--- config.mk ---
export PLATFORM = asap7
export DESIGN_NAME = exp2_rr_scheduler
export DESIGN_NICKNAME = d
export VERILOG_FILES = /design/src/rtl/exp2_sched_pkg.sv /design/src/rtl/rr_arbiter.sv /design/src/rtl/exp2_rr_scheduler.sv
export SDC_FILE = /design/constraint.sdc
export NUM_CORES = 1
export LEC_CHECK = 0
export BUFFER_PORTS_ARGS = -buffer_cell BUFx4_ASAP7_75t_R
export CORE_MARGIN = 1.5
export CORE_UTILIZATION = 41
export CORNER = TC
export DETAILED_ROUTE_END_ITERATION = 8
export PLACE_DENSITY_LB_ADDON = 0.1
export SETUP_SLACK_MARGIN = 20.0
export SLEW_MARGIN = 10
export SYNTH_ARGS = -nofsm -noshare
export SYNTH_HDL_FRONTEND = slang
export SYNTH_SLANG_ARGS = --single-unit
export TNS_END_PERCENT = 10
--- constraint.sdc ---
# times in ps, capacitances in fF
create_clock -name clk_i -period 450 [get_ports clk_i]
set_input_delay 90 -clock clk_i [delete_from_list [all_inputs] [get_ports clk_i]]
set_output_delay 90 -clock clk_i [all_outputs]
set_load 10 [all_outputs]
--- src/rtl/exp2_sched_pkg.sv ---
// Shared types and FP32 constants for the exp2 round-robin scheduler.
`timescale 1ns/1ps
package exp2_sched_pkg;

  typedef enum logic [1:0] {
    ST_RUN,
    ST_DRAIN,
    ST_HALT
  } sched_state_e;

  localparam logic [31:0] FP_ONE  = 32'h3F80_0000;
  localparam logic [31:0] FP_INF  = 32'h7F80_0000;
  localparam logic [31:0] FP_ZERO = 32'h0000_0000;

endpackage

--- src/rtl/rr_arbiter.sv ---
// Combinational round-robin arbiter: grants the first requester at or after ptr_i.
`timescale 1ns/1ps
module rr_arbiter #(
  parameter int unsigned N = 4
) (
  input  logic [N-1:0]         req_i,
  input  logic [$clog2(N)-1:0] ptr_i,
  output logic [N-1:0]         gnt_o,
  output logic                 any_o
);

  localparam int unsigned PtrW = $clog2(N);

  // Scan cyclically from ptr_i; the first set request wins.
  always_comb begin
    int unsigned sum;
    logic [PtrW-1:0] idx;
    gnt_o = '0;
    any_o = 1'b0;
    for (int unsigned off = 0; off < N; off++) begin
      sum = 32'(ptr_i) + off;
      if (sum >= N) sum = sum - N;
      idx = PtrW'(sum);
      if (!any_o && req_i[idx]) begin
        gnt_o[idx] = 1'b1;
        any_o      = 1'b1;
      end
    end
  end

endmodule

--- src/rtl/exp2_rr_scheduler.sv ---
// Shares one pipelined 2^x FP32 unit among NUM_REQ requesters. Issues one operand per
// cycle in round-robin order, tags it, and routes the result back to its owner. The
// whole unit stalls while the result at its output is not accepted.
`timescale 1ns/1ps
module exp2_rr_scheduler
  import exp2_sched_pkg::*;
#(
  parameter int unsigned NUM_REQ    = 4,
  parameter int unsigned DATA_WIDTH = 32,
  parameter int unsigned PIPE_LAT   = 6
) (
  input  logic                          clk_i,
  input  logic                          rst_ni,
  input  logic [NUM_REQ-1:0]            req_valid_i,
  input  logic [NUM_REQ*DATA_WIDTH-1:0] req_data_i,
  output logic [NUM_REQ-1:0]            req_ready_o,
  output logic [NUM_REQ-1:0]            rsp_valid_o,
  output logic [DATA_WIDTH-1:0]         rsp_data_o,
  input  logic [NUM_REQ-1:0]            rsp_ready_i,
  input  logic                          drain_req_i,
  output logic                          drain_done_o,
  output logic [DATA_WIDTH-1:0]         u_operand_o,
  output logic                          u_vld_in_o,
  output logic                          u_en_o,
  input  logic [DATA_WIDTH-1:0]         u_result_i,
  input  logic                          u_vld_out_i
);

  localparam int unsigned ID_W  = $clog2(NUM_REQ);
  localparam int unsigned CNT_W = $clog2(PIPE_LAT + 1);

  logic [ID_W-1:0]    rr_ptr_q, rr_ptr_d;
  logic [ID_W-1:0]    tag_q [PIPE_LAT];
  logic [CNT_W-1:0]   inflight_q, inflight_d;
  sched_state_e       state_q, state_d;

  logic [NUM_REQ-1:0] gnt;
  logic               gnt_any;
  logic [ID_W-1:0]    gnt_idx;
  logic [ID_W-1:0]    tag_out;
  logic               issue;
  logic               retire;

  rr_arbiter #(
    .N (NUM_REQ)
  ) u_arb (
    .req_i (req_valid_i),
    .ptr_i (rr_ptr_q),
    .gnt_o (gnt),
    .any_o (gnt_any)
  );

  assign tag_out    = tag_q[PIPE_LAT-1];
  assign rsp_data_o = u_result_i;
  // Stall only when the unit presents a result its owner does not take.
  assign u_en_o     = !(u_vld_out_i && !rsp_ready_i[tag_out]);
  assign retire     = u_vld_out_i && rsp_ready_i[tag_out];
  // Drain request blocks issue already in the cycle it is first seen.
  assign issue      = (state_q == ST_RUN) && !drain_req_i && u_en_o && gnt_any;

  // One-hot grant to binary index.
  always_comb begin
    gnt_idx = '0;
    for (int unsigned i = 0; i < NUM_REQ; i++) begin
      if (gnt[i]) gnt_idx = ID_W'(i);
    end
  end

  // Issue handshake and operand mux.
  always_comb begin
    req_ready_o = issue ? gnt : '0;
    u_vld_in_o  = issue;
    u_operand_o = DATA_WIDTH'(FP_ZERO);
    for (int unsigned i = 0; i < NUM_REQ; i++) begin
      if (issue && gnt[i]) u_operand_o = req_data_i[i*DATA_WIDTH +: DATA_WIDTH];
    end
  end

  // Result routing to the tagged owner.
  always_comb begin
    rsp_valid_o = '0;
    for (int unsigned i = 0; i < NUM_REQ; i++) begin
      rsp_valid_o[i] = u_vld_out_i && (tag_out == ID_W'(i));
    end
  end

  // Next pointer, in-flight count and drain FSM.
  always_comb begin
    rr_ptr_d   = rr_ptr_q;
    inflight_d = inflight_q;
    state_d    = state_q;
    if (issue) begin
      rr_ptr_d = (gnt_idx == ID_W'(NUM_REQ - 1)) ? '0 : gnt_idx + ID_W'(1);
    end
    unique case ({issue, retire})
      2'b10:   inflight_d = inflight_q + CNT_W'(1);
      2'b01:   inflight_d = inflight_q - CNT_W'(1);
      default: inflight_d = inflight_q;
    endcase
    unique case (state_q)
      ST_RUN:   if (drain_req_i) state_d = ST_DRAIN;
      ST_DRAIN: begin
        if (!drain_req_i)            state_d = ST_RUN;
        else if (inflight_q == '0)   state_d = ST_HALT;
      end
      ST_HALT:  if (!drain_req_i) state_d = ST_RUN;
      default:  state_d = ST_RUN;
    endcase
  end

  // Done drops combinationally with drain_req so the resume cycle never reports done.
  assign drain_done_o = (state_q == ST_HALT) && drain_req_i;

  // Control state registers.
  always_ff @(posedge clk_i or negedge rst_ni) begin
    if (!rst_ni) begin
      rr_ptr_q   <= '0;
      inflight_q <= '0;
      state_q    <= ST_RUN;
    end else begin
      rr_ptr_q   <= rr_ptr_d;
      inflight_q <= inflight_d;
      state_q    <= state_d;
    end
  end

  // Tag pipe; advances only with the unit so tag_out lines up with u_vld_out_i.
  always_ff @(posedge clk_i or negedge rst_ni) begin
    if (!rst_ni) begin
      for (int unsigned i = 0; i < PIPE_LAT; i++) tag_q[i] <= '0;
    end else if (u_en_o) begin
      tag_q[0] <= gnt_idx;
      for (int unsigned i = 1; i < PIPE_LAT; i++) tag_q[i] <= tag_q[i-1];
    end
  end

`ifndef SYNTHESIS
  inflight_bound_a: assert property (@(posedge clk_i) disable iff (!rst_ni)
    inflight_q <= CNT_W'(PIPE_LAT));
`endif

endmodule

==> summary.log, run 1 <==
INFO  clocking       tritoncts_sinks=19
INFO  route          via_count=3834
INFO  cells_and_area regArea=7.20um^2
INFO  route          drt-vias-per-instance=7.02
INFO  logic_synthesis synthesis.area_per_instance=0.117um^2
INFO  cells_and_area area_of_combinational_cells_with_multiple_inputs=22.9um^2
INFO  global_routing grt_pass1_wl=1.94mm
INFO  timing         finalSetupViolations=0
INFO  clocking       cts-root-buf=BUFx2_ASAP7_75t_R
INFO  timing         grt_setup_unrepaired=yes
INFO  critical_path  cp_data_required_time=360ps
INFO  global_routing grt-ovfl-total=0
INFO  floorplan      ios=247
INFO  cells_and_area finish.cell_count_without_fillers=546
INFO  route          post_drt_wl_per_cell=2.45um
INFO  place          place.port_buffers=182
INFO  place          hpwlAfterDp=1.05mm
INFO  logic_synthesis synth_seq_area_share=20.4%
INFO  route          drt_wl_total=1.34mm
INFO  place          place_area=53.9um^2
INFO  timing         fin_crit_sh=96.8%
INFO  clocking       holdBufCountCts=0
INFO  critical_path  start_of_the_worst_register_to_register_path=tag_out[1]$_DFFE_PN0N_
INFO  place          finalWeightedCongestion=0.541
INFO  timing         slew_viols_final=0
INFO  timing         setup_tns=0ps
INFO  logic_synthesis post_synth_num_cell_types=26
INFO  logic_synthesis ys_warn_count=1
INFO  timing         worst-slew-pin-transition=76.3ps
INFO  timing         worst_slew_margin_rel=76.2%
INFO  timing         hold_viol_final=0
INFO  critical_path  reg2reg_setup_slack=174ps
INFO  global_routing grt_max_degree=35
INFO  global_routing grt_pass1_vias=3517
INFO  power          powerDensity=9390nW/um^2
INFO  cells_and_area nFillCells=429
INFO  logic_synthesis synthesis_stage_register_bit_count=19
INFO  critical_path  crit_path_max_fanout=11
INFO  logic_synthesis synth_area=35.4um^2
INFO  worst_hold_path worstHoldPathType=primary input to asynchronous set/reset pin
INFO  place          place.detailed.instances=528
INFO  floorplan      floorplan.initialDensity=43.0%
INFO  global_routing globalRouteTotalUtil=10.1%
INFO  clocking       worst_setup_hold_path_clk_slew=33ps
INFO  critical_path  r2r_end=rr_ptr_q[1]$_DFFE_PN0P_
INFO  route          detailedRoute.firstIterationViolations=161
INFO  logic_synthesis postSynthCellCount=302
INFO  clocking       tritoncts_clock_tree=built
INFO  floorplan      die_area=151um^2
INFO  route          drc=0
INFO  floorplan      placeableCoreArea=82.3um^2
INFO  route          first_pass_iters=4
INFO  logic_synthesis synthDominantCellAreaShare=20.4%
INFO  critical_path  worst_setup_path_end_kind=output port
INFO  critical_path  criticalPathCategory=register to output port
INFO  cells_and_area final_net_count=653
INFO  cells_and_area area_growth=62.1%
INFO  critical_path  worst_r2r_path_depth=8
INFO  cells_and_area layout-drive-gt1-share=75.2%
INFO  timing         fmax=2.30GHz
INFO  cells_and_area insertedDiodeCount=0
INFO  critical_path  worst_ep_arrival_time=346ps
INFO  clocking       cts_made_buffers=3
INFO  timing         final.hold.worst_slack=42.4ps
INFO  status         status=finished, final reports clean
INFO  power          p_leak=63.3nW
INFO  floorplan      die_height=12.3um
INFO  logic_synthesis synth_area_leaders=DFFASRHQNx1_ASAP7_75t_R (20%), AO221x1_ASAP7_75t_R (13%), OA21x2_ASAP7_75t_R (13%)
INFO  logic_synthesis yosysTopAreaCell=DFFASRHQNx1_ASAP7_75t_R
INFO  route          drt.antenna.violating_nets=0
INFO  floorplan      die-width=12.3um
INFO  timing         clock-skew-final=3.88ps
INFO  floorplan      std_cell_rows=33
INFO  cells_and_area fin_area=57.3um^2
INFO  flow_run       max-cap-violations=0
INFO  clocking       ctsHtreeMaxLevel=1
INFO  power          worst_ir_drop_vdd=2.69mV
INFO  critical_path  startpoint_class=register
INFO  clocking       clk-insertion-delay-late=46ps
INFO  clocking       clk_path_buf_depth=2
INFO  timing         layout_min_cycle_time=436ps
-- worst max-delay path, cell delays in order, from the launching register on --
cell and delay, ps:
DFFASRHQNx1_ASAP7_75t_R 61, BUFx3_ASAP7_75t_R 26, NAND2x1_ASAP7_75t_R 12, OA211x2_ASAP7_75t_R 42
AOI211x1_ASAP7_75t_R 19, BUFx6f_ASAP7_75t_R 24, AND3x4_ASAP7_75t_R 32, BUFx6f_ASAP7_75t_R 23
AO221x2_ASAP7_75t_R 31, BUFx4f_ASAP7_75t_R 27
-- metrics by stage --
stage	utilization [%]	worst slack (ps)	power, mW
after floorplan	-	19.7	0.412
after global placement	65.5	13.8	0.476
after detailed placement	65.5	11.8	0.478
after CTS	68.7	17.1	0.531
after global routing	69.7	5.77	0.554
final	69.7	14.5	0.538
-- where the power goes --
| group | total, mW | internal, mW | leakage [nW] | switching [mW] |
|---|---|---|---|---|
| sequential | 0.104 | 0.0852 | 3.46 | 0.0187 |
| clock | 0.0244 | 0.00909 | 0.273 | 0.0153 |
| combinational | 0.410 | 0.201 | 59.5 | 0.209 |
-- worst max path at each step --
stage          depth (start not counted)  slack (ps)         endpoint                    from
2_1_floorplan                          7          20  u_operand_o[23]          req_valid_i[0]
3_3_place_gp                           8          14  u_operand_o[28]          req_valid_i[0]
3_5_place_dp                           8          12  u_operand_o[25]          req_valid_i[0]
4_1_cts                                8          17  u_operand_o[30]  tag_out[0]$_DFFE_PN0N_
5_1_grt                                9           6   u_operand_o[7]  tag_out[1]$_DFFE_PN0N_
6_report                               9          14  u_operand_o[22]  tag_out[1]$_DFFE_PN0N_
-- layer usage --
layer | up-vias | wire length, um | global-route usage (%)
M7 | - | 0 | 0
M6 | 0 | 3 | 0.540
M5 | 22 | 136 | 5.23
M4 | 135 | 206 | 4.66
M3 | 310 | 560 | 18.6
M2 | 1947 | 433 | 20.7
M1 | 1420 | - | -
-- flip-flops by register name (all words and copies together) (netlist names) --
name        cells
rr_ptr_q        2
tag_q          10
tag_out         2
state_q         2
inflight_q      3
-- timing repair --
action,CTS,global route
pin swaps,3,4
gates resized for setup,66,13
setup endpoints to repair,34,32
setup buffers,7,3
cloned,2,2
-- final cells by class --
class	count	share of cell area, %
repair buffers	216	41.0
multi-input cells	207	39.9
flip-flops and latches	19	12.6
well taps	66	3.36
tie cells	19	1.45
inverters	15	1.17
clock buffers	4	0.509
-- placed cells by master (no fill, tap or decap), types with 6 or more instances in the layout --
master                   instances
OA21x2_ASAP7_75t_R              44
AND2x2_ASAP7_75t_R              44
DFFASRHQNx1_ASAP7_75t_R         19
AND3x1_ASAP7_75t_R               6
BUFx4_ASAP7_75t_R              150
AO221x1_ASAP7_75t_R             23
OA211x2_ASAP7_75t_R             36
NAND2x1_ASAP7_75t_R              7
INVx1_ASAP7_75t_R               14
BUFx3_ASAP7_75t_R               23
BUFx6f_ASAP7_75t_R              37
AOI21x1_ASAP7_75t_R             11
TIEHIx1_ASAP7_75t_R             19
AO221x2_ASAP7_75t_R              9
-- cell usage after synthesis (all sizes together) --
| master | number |
|---|---|
| AOI211 | 1 |
| AO21 | 5 |
| BUF | 60 |
| XOR2 | 1 |
| OA211 | 36 |
| XNOR2 | 2 |
| OAI21 | 2 |
| NAND2 | 7 |
| INV | 15 |
| OR4 | 3 |
| OA21 | 44 |
| AND2 | 45 |
| AO221 | 32 |
| AOI21 | 11 |
| NOR2 | 2 |
| AOI221 | 1 |
| OR2 | 2 |
| DFFASRHQN | 19 |
| AND3 | 7 |
| TIEHI | 1 |
| NAND3 | 1 |
| OR3 | 5 |
-- logic make-up (layout without fill, tap and decap cells) --
group                  Yosys count  after routing  synth area share, %
AO/OA/AOI/OAI                  132            132                 44.4
XOR/XNOR                         3              3                 1.36
buffers and inverters           75            235                 15.6
flip-flops                      19             19                 20.4
other                            1             19                0.124
AND/OR/NAND/NOR                 72             72                 18.2
Power figures use the tool's default switching activity.
==> inputs of run 2 (changes only) <==
CTS_BUF_LIST = BUFx16f_ASAP7_75t_R   (was default)
SKIP_LAST_GASP = 1   (was default)
==> run 2 against run 1 <==
Die area is the same. Utilization grew 1.0 points. Hold slack gained 15 ps. Worst setup slack gained 8.0 ps. Clock-buffer cell count shrank 1. Via count is essentially flat. Clock power grew to 2.7 times the previous value. Critical path depth is the same. Total power grew 7.7%. Critical path type is now primary input to output port.
==> summary.log, run 2 (synthesis results as in run 1) <==
INFO  status         status=finished, final reports clean
INFO  critical_path  worst_setup_path_end_kind=output port
INFO  cells_and_area layout.cells.most_common_list=BUFx4_ASAP7_75t_R (146), AND2x2_ASAP7_75t_R (45), OA21x2_ASAP7_75t_R (44)
INFO  worst_hold_path worstHoldPathType=register to register
INFO  clocking       holdBufCountCts=0 [unchanged]
INFO  timing         finalSetupViolations=0 [unchanged]
INFO  timing         grt_setup_unrepaired=yes
INFO  cells_and_area largestRegisters=tag_q (10), inflight_q (3)
INFO  timing         setup_tns=0ps [unchanged]
INFO  timing         layout_min_cycle_time=428ps [-7.96 ps]
INFO  clocking       cts-root-buf=BUFx16f_ASAP7_75t_R
INFO  timing         worst-slew-pin-transition=79.9ps [+3.57 ps]
INFO  floorplan      placeableCoreArea=82.3um^2 [unchanged]
INFO  route          drt.antenna.violating_nets=0 [unchanged]
INFO  power          finalPower=579uW [+7.7%]
INFO  cells_and_area final_net_count=650 [-0.46%]
INFO  route          detailedRoute.firstIterationViolations=123 [-24%]
INFO  global_routing grt_pass1_wl=1.87mm [-3.6%]
INFO  clocking       clk_path_buf_depth=2 [unchanged]
INFO  route          m3_routed_wirelength=549um [-2.0%]
INFO  route          drt-vias-per-instance=7.06 [+0.47%]
INFO  global_routing grt_pass1_vias=3409 [-3.1%]
INFO  clocking       cts_made_buffers=3 [unchanged]
INFO  route          drc=0 [unchanged]
INFO  clocking       tritoncts_clock_tree=built
INFO  clocking       clk-insertion-delay-late=36ps [-9 ps]
INFO  route          routed-wl-m4=217um [+5.3%]
INFO  clocking       tritoncts_sinks=19 [unchanged]
INFO  critical_path  startpoint_class=primary input
INFO  floorplan      die_height=12.3um [unchanged]
INFO  cells_and_area layout_commonest_cell=BUFx4_ASAP7_75t_R
INFO  global_routing grt-ovfl-total=0 [unchanged]
INFO  floorplan      floorplan.initialDensity=43.0% [unchanged]
INFO  cells_and_area max_flop_register=tag_q
INFO  cells_and_area finish.cell_count_without_fillers=543 [-0.55%]
INFO  timing         layout_setup_ws=22.4ps [+7.96 ps]
INFO  critical_path  cp_data_required_time=360ps [about the same]
INFO  timing         hold_viol_final=0 [unchanged]
INFO  place          place.port_buffers=182 [unchanged]
INFO  place          hpwlAfterDp=1.05mm [unchanged]
INFO  route          post_drt_wl_per_cell=2.44um [-0.72%]
INFO  timing         fmax=2.34GHz [+1.9%]
INFO  floorplan      die_area=151um^2 [unchanged]
INFO  cells_and_area insertedDiodeCount=0 [unchanged]
INFO  flow_run       max-cap-violations=0 [unchanged]
INFO  route          first_pass_iters=4 [unchanged]
INFO  place          place.detailed.instances=528 [unchanged]
INFO  place          place_area=53.9um^2 [unchanged]
INFO  critical_path  worst_ep_arrival_time=338ps [-8 ps]
INFO  place          finalWeightedCongestion=0.541 [unchanged]
INFO  power          p_leak=64.8nW [+2.4%]
INFO  timing         final.hold.worst_slack=57.9ps [+15.4 ps]
INFO  cells_and_area postLayoutCoreUtil=70.7% [+1.0 points]
INFO  cells_and_area number_of_flip_flops_under_the_largest_register_name=10 [unchanged]
INFO  power          worst_ir_drop_vdd=3.22mV [+20%]
INFO  route          route.layer.m2.wl=422um [-2.5%]
INFO  cells_and_area fin_area=58.2um^2 [+1.5%]
INFO  clocking       worst_setup_hold_path_clk_slew=10ps [-23 ps]
INFO  timing         clock-skew-final=1.41ps [-2.47 ps]
INFO  timing         slew_viols_final=0 [unchanged]
INFO  power          powerDensity=9960nW/um^2 [+6.1%]
INFO  route          via_count=3831 [-0.078%]
INFO  cells_and_area layout-drive-gt1-share=74.6% [-0.58 points]
INFO  timing         worst_slew_margin_rel=75.0% [-1.1 points]
INFO  floorplan      die-width=12.3um [unchanged]
INFO  floorplan      ios=247 [unchanged]
INFO  critical_path  criticalPathCategory=primary input to output port
INFO  clocking       ctsHtreeMaxLevel=1 [unchanged]
INFO  cells_and_area area_growth=64.5%
INFO  place          pre_cts_setup_slack=11.8ps [unchanged]
INFO  global_routing grt_max_degree=37 [+5.7%]
INFO  critical_path  crit_path_max_fanout=5 [-6]
INFO  global_routing globalRouteTotalUtil=9.64% [-0.41 points]
INFO  floorplan      std_cell_rows=33 [unchanged]
INFO  route          drt_wl_total=1.32mm [-1.3%]
INFO  critical_path  reg2reg_setup_slack=174ps [about the same]
INFO  timing         fin_crit_sh=95.0% [-1.8 points]
## run 2: changes by cell type in the layout (fill, tap and decap cells not counted), moves of 2 or more
cell and delta:
BUFx12f_ASAP7_75t_R +3, BUFx4_ASAP7_75t_R -4, BUFx6f_ASAP7_75t_R +2, INVx1_ASAP7_75t_R +2, BUFx16f_ASAP7_75t_R +3, BUFx3_ASAP7_75t_R -3, BUFx2_ASAP7_75t_R -4
## run 2: report_power, final
part / total, mW / switching, mW / internal [mW]
combinational: 0.408 / 0.207 / 0.200
sequential: 0.106 / 0.0197 / 0.0862
clock: 0.0658 / 0.0192 / 0.0465
total: 0.579 / 0.246 / 0.333
## run 2: metal layers
layer | up-vias | global-route usage, % | share of wire (%)
M4 | 136 | 4.81 | 16
M2 | 1948 | 20.6 | 32
M5 | 22 | 4.90 | 9.9
M7 | - | 0 | 0
M6 | 0 | 0.540 | 0.23
M3 | 311 | 17.0 | 41
M1 | 1414 | - | -
## run 2: area by class of cell
type,count,area (um^2)
fill,418,24.1
timing repair buffer,213,23.7
multi-input combinational,207,22.8
sequential,19,7.20
tap,66,1.92
clock buffer,3,0.962
tie,19,0.831
inverter,15,0.656
clock inverter,1,0.0437
## run 2: what timing repair did
item | 4_1_cts | 5_1_grt
setup buffers | 1 | 5
gates resized for setup | 2 | 85
pin swaps | 0 | 6
hold endpoints to repair | 0 | 0
setup endpoints to repair | 32 | 32
cloned | 0 | 5
## run 2: worst paths after layout
check | from | endpoint | cells past startpoint
setup / recovery | req_valid_i[2] | u_operand_o[23] | 9
hold / removal | tag_q[6]$_DFFE_PN0N_ | tag_q[6]$_DFFE_PN0N_ | 1
setup reg to reg | tag_out[1]$_DFFE_PN0N_ | rr_ptr_q[1]$_DFFE_PN0P_ | 8
hold reg to reg | tag_q[6]$_DFFE_PN0N_ | tag_q[6]$_DFFE_PN0N_ | 1
max in group asynchronous | rst_ni | state_q[1]$_DFFE_PN0P_ | 1
min in group asynchronous | rst_ni | tag_q[7]$_DFFE_PN0N_ | 1
## run 2: critical path, cell delays in order
cell and delay (ps):
BUFx12f_ASAP7_75t_R 13, OR4x1_ASAP7_75t_R 43, NAND3x1_ASAP7_75t_R 26, AOI211x1_ASAP7_75t_R 24, BUFx3_ASAP7_75t_R 38, BUFx6f_ASAP7_75t_R 23, OA21x2_ASAP7_75t_R 17, AO221x2_ASAP7_75t_R 36
BUFx6f_ASAP7_75t_R 24
==> inputs of run 3 (changes only) <==
ABC_AREA = 0   (was default)
GPL_TIMING_DRIVEN = 0   (was default)
SYNTH_HIERARCHICAL = 1   (was default)
SYNTH_MINIMUM_KEEP_SIZE = 0   (was default)
==> run 3 against run 2 <==
The run now ends with negative setup slack unresolved. Clock-buffer cell count unchanged. Critical path depth increased by 3. Combinational power rose by 24%. First-iteration DRC count shrank 0.81%.
==> summary.log, run 3 <==
INFO  timing         worst-slew-pin-transition=101ps [+21.0 ps]
INFO  floorplan      floorplan.initialDensity=41.9% [-1.0 points]
INFO  logic_synthesis synth_area=36.0um^2 [+1.7%]
INFO  critical_path  criticalPathCategory=register to output port
INFO  place          pre_cts_setup_slack=-35.7ps [-47.6 ps]
INFO  logic_synthesis synth_comb_area_leader=compound AO/OA/AOI/OAI gates
INFO  clocking       clk-insertion-delay-late=36ps [about the same]
INFO  cells_and_area layout_commonest_cell=BUFx4_ASAP7_75t_R
INFO  floorplan      die_area=153um^2 [+1.3%]
INFO  cells_and_area layout.cells.most_common_list=BUFx4_ASAP7_75t_R (184), AND2x2_ASAP7_75t_R (46), BUFx2_ASAP7_75t_R (46)
INFO  critical_path  reg2reg_setup_slack=154ps [-19 ps]
INFO  cells_and_area area_growth=77.8%
INFO  clocking       tritoncts_sinks=19 [unchanged]
INFO  route          drt_wl_total=1.48mm [+11%]
INFO  cells_and_area largestRegisters=tag_q (10), inflight_q (3)
INFO  worst_hold_path worstHoldPathType=register to register
INFO  timing         grt_setup_unrepaired=yes
INFO  cells_and_area final_net_count=724 [+11%]
INFO  floorplan      std_cell_rows=34 [+3.0%]
INFO  status         status=finished, violations left
INFO  timing         clock-skew-final=1.59ps [+0.176 ps]
INFO  cells_and_area number_of_flip_flops_under_the_largest_register_name=10 [unchanged]
INFO  critical_path  startpoint_class=register
INFO  timing         worst_slew_margin_rel=68.5% [-6.6 points]
INFO  cells_and_area finish.cell_count_without_fillers=619 [+14%]
INFO  logic_synthesis ys_async_sr_fraction=100% [unchanged]
INFO  critical_path  total_number_of_cells_along_the_worst_setup_path=12 [+3]
INFO  critical_path  max_stage_delay_cell_worst_path=DFFASRHQNx1_ASAP7_75t_R
INFO  power          internal_power=392uW [+18%]
INFO  place          hpwlAfterDp=1.24mm [+18%]
INFO  floorplan      placeableCoreArea=85.8um^2 [+4.2%]
INFO  route          via_count=4240 [+11%]
INFO  logic_synthesis post_synth_num_cell_types=29 [+12%]
INFO  logic_synthesis synthesis_stage_register_bit_count=19 [unchanged]
INFO  critical_path  worstSetupStartpoint=rr_ptr_q[1]$_DFFE_PN0P_
INFO  route          m3_routed_wirelength=622um [+13%]
INFO  critical_path  worst_ep_arrival_time=374ps [+36 ps]
INFO  logic_synthesis synth_area_leaders=DFFASRHQNx1_ASAP7_75t_R (20%), AO221x1_ASAP7_75t_R (13%), OA21x2_ASAP7_75t_R (13%)
INFO  logic_synthesis synthDominantCellAreaShare=20.0% [-0.34 points]
INFO  critical_path  critical-path-top-cell-by-count=BUFx6f_ASAP7_75t_R
INFO  clocking       holdBufCountCts=0 [unchanged]
INFO  logic_synthesis ys_warn_count=33 [+32]
INFO  route          first_pass_iters=5 [+1]
INFO  power          pwr-share-seq=15.4% [-2.9 points]
INFO  floorplan      die_height=12.4um [+0.63%]
INFO  logic_synthesis synthesis.area_per_instance=0.117um^2 [-0.29%]
INFO  place          finalWeightedCongestion=0.556 [+2.8%]
INFO  place          place.detailed.instances=608 [+15%]
INFO  route          routed-wl-m4=245um [+13%]
INFO  clocking       cts-root-buf=BUFx16f_ASAP7_75t_R
INFO  timing         layout_min_cycle_time=464ps [+36.5 ps]
INFO  global_routing grt-ovfl-total=0 [unchanged]
INFO  clocking       clk_path_buf_depth=2 [unchanged]
INFO  logic_synthesis synth.top_cells.by_count=BUFx2_ASAP7_75t_R (50), AND2x2_ASAP7_75t_R (47), OA21x2_ASAP7_75t_R (45)
INFO  critical_path  path_delay_family=compound AO/OA/AOI/OAI gates
INFO  power          netSwitchingPower=284uW [+15%]
INFO  logic_synthesis yosysTopAreaCell=DFFASRHQNx1_ASAP7_75t_R
INFO  cells_and_area layout-drive-gt1-share=77.3% [+2.7 points]
INFO  global_routing grt_pass1_vias=3956 [+16%]
INFO  floorplan      ios=247 [unchanged]
INFO  logic_synthesis synth_seq_area_share=20.0% [-0.34 points]
INFO  critical_path  cp_data_required_time=360ps [about the same]
INFO  logic_synthesis postSynthCellCount=308 [+2.0%]
INFO  route          route.layer.m2.wl=441um [+4.5%]
INFO  cells_and_area insertedDiodeCount=0 [unchanged]
INFO  route          detailedRoute.firstIterationViolations=122 [-0.81%]
INFO  power          power_frac_comb=74.7% [+4.3 points]
INFO  floorplan      die-width=12.4um [+0.63%]
INFO  critical_path  crit_path_max_fanout=10 [+5]
INFO  global_routing grt_max_degree=20 [-46%]
INFO  route          drt-vias-per-instance=6.85 [-2.9%]
INFO  logic_synthesis synth-xor-area-share=1.34% [-0.023 points]
INFO  clocking       tritoncts_clock_tree=built
INFO  timing         finalSetupViolations=32 [+32]
INFO  place          place.port_buffers=214 [+18%]
INFO  power          clkPwrFrac=9.9% [-1.4 points]
INFO  logic_synthesis synth_fa_ha_area_share=0% [unchanged]
INFO  critical_path  crit_end=u_operand_o[20]
INFO  clocking       cts_made_buffers=3 [unchanged]
INFO  critical_path  r2r_end=rr_ptr_q[0]$_DFFE_PN0P_
INFO  route          post_drt_wl_per_cell=2.38um [-2.2%]
INFO  clocking       ctsHtreeMaxLevel=1 [unchanged]
INFO  critical_path  start_of_the_worst_register_to_register_path=rr_ptr_q[1]$_DFFE_PN0P_
INFO  clocking       worst_setup_hold_path_clk_slew=10ps [about the same]
INFO  logic_synthesis predominant_post_synthesis_flop_cell=DFFASRHQNx1_ASAP7_75t_R
INFO  power          powerDensity=10600nW/um^2 [+6.0%]
INFO  timing         fin_crit_sh=103% [+8.1 points]
INFO  logic_synthesis synth_compound_area_share=45.1% [+0.76 points]
INFO  route          drt.antenna.violating_nets=0 [unchanged]
INFO  status         failing_checks=negative setup slack
INFO  power          sw_frac_of_total=42.0% [-0.52 points]
INFO  flow_run       max-cap-violations=0 [unchanged]
INFO  route          drc=0 [unchanged]
INFO  critical_path  worst_r2r_path_depth=9 [+1]
INFO  critical_path  worst_setup_path_end_kind=output port
INFO  timing         layout_setup_ws=-14.0ps [-36.5 ps]
INFO  critical_path  worstPathBufferInverterCount=6 [+2]
INFO  global_routing globalRouteTotalUtil=11.0% [+1.3 points]
INFO  cells_and_area max_flop_register=tag_q
INFO  timing         slew_viols_final=0 [unchanged]
INFO  global_routing grt_pass1_wl=2.13mm [+14%]
INFO  timing         final.hold.worst_slack=57.2ps [-0.632 ps]
INFO  power          worst_ir_drop_vdd=2.99mV [-7.2%]
INFO  critical_path  crit_chain=INVx1 -> BUFx6f -> INVx5 -> OA21x2 -> OA211x2 -> INVx2 -> AND2x4 -> BUFx6f -> AO221x1 -> OA211x2 -> OA21x2 -> BUFx6f
INFO  timing         setup_tns=-345ps [-345 ps]
INFO  power          p_leak=68.1nW [+5.1%]
INFO  timing         hold_viol_final=0 [unchanged]
INFO  logic_synthesis synth-simple-area-share=17.2% [-1.0 points]
INFO  timing         fmax=2.16GHz [-7.9%]
INFO  critical_path  critical-path-max-stage-delay=59ps [+17 ps]
INFO  power          finalPower=675uW [+17%]
INFO  logic_synthesis yosys.cell_count.top_type=BUFx2_ASAP7_75t_R
## run 3: cell count changes after synthesis, sizes merged, moves of 2 or more
cell   delta
OR2       -2
AO21      -2
OAI22     +2
AND3      -2
AND2      +3
OAI21     +3
OR3       -2
AOI21     -3
INV       +6
OA211     +3
## run 3: kinds of logic (layout without fill, tap and decap cells)
kind of cell | after synthesis | in the layout
AO/OA/AOI/OAI | 136 | 136
XOR/XNOR | 3 | 3
buffers and inverters | 80 | 305
flip-flops | 19 | 19
other | 1 | 19
AND/OR/NAND/NOR | 69 | 69
## run 3: power groups by stage
stage               Sequential, mW  Combinational [mW]  Clock (mW)
floorplan                    0.102               0.368           0
global placement             0.104               0.467           0
detailed placement           0.105               0.471           0
CTS                          0.104               0.503      0.0668
global route                 0.106               0.520      0.0686
finish                       0.104               0.504      0.0668
## run 3: layout make-up
type                            count  area (um^2)
Fill cell                         457         21.8
Tap cell                           68         1.98
Buffer                             59         5.13
Sequential cell                    19         7.20
Multi-Input combinational cell    208         22.9
Clock buffer                        3        0.962
Tie cell                           19        0.831
Timing Repair Buffer              221         23.8
Inverter                           21         1.01
Clock inverter                      1       0.0583
## run 3: timing repair
| item | 4_1_cts | 5_1_grt |
|---|---|---|
| gates resized for setup | 75 | 0 |
| setup buffers | 4 | 1 |
| setup endpoints to repair | 36 | 36 |
| pin swaps | 4 | 2 |
| gates cloned | 2 | 0 |
## run 3: worst register-to-register path: stages, from the launching register on
cell	delay, ps
DFFASRHQNx1_ASAP7_75t_R	61
INVx1_ASAP7_75t_R	17
BUFx6f_ASAP7_75t_R	22
INVx5_ASAP7_75t_R	10
OA21x2_ASAP7_75t_R	23
OA211x2_ASAP7_75t_R	42
BUFx2_ASAP7_75t_R	37
AO21x1_ASAP7_75t_R	31
NAND2x1_ASAP7_75t_R	13
OA21x2_ASAP7_75t_R	22
## run 3: how the worst min path moves through the flow
stage | from | endpoint | slack, ps | cells past startpoint
2_1_floorplan | tag_q[6]$_DFFE_PN0N_ | tag_q[6]$_DFFE_PN0N_ | 55 | 1
3_5_place_dp | tag_q[6]$_DFFE_PN0N_ | tag_q[6]$_DFFE_PN0N_ | 58 | 1
3_3_place_gp | tag_q[5]$_DFFE_PN0N_ | tag_q[5]$_DFFE_PN0N_ | 57 | 1
5_1_grt | tag_q[6]$_DFFE_PN0N_ | tag_q[6]$_DFFE_PN0N_ | 59 | 1
4_1_cts | tag_q[6]$_DFFE_PN0N_ | tag_q[6]$_DFFE_PN0N_ | 58 | 1
6_report | tag_q[8]$_DFFE_PN0N_ | tag_q[8]$_DFFE_PN0N_ | 57 | 1
## run 3: per-layer routing
| layer | track usage [%] | up-vias | part of all wire (%) |
|---|---|---|---|
| M6 | 0 | 0 | 0 |
| M7 | 0 | - | 0 |
| M5 | 6.52 | 0 | 11 |
| M2 | 22.0 | 2124 | 30 |
| M3 | 20.4 | 405 | 42 |
| M4 | 5.11 | 143 | 17 |
| M1 | - | 1568 | - |
## run 3: metrics by stage
stage / utilization (%) / cell area (um^2)
floorplan: - / 36.7
global placement: 70.6 / 60.6
detailed placement: 70.6 / 60.6
CTS: 74.4 / 63.8
global route: 74.5 / 63.9
finish: 74.5 / 63.9
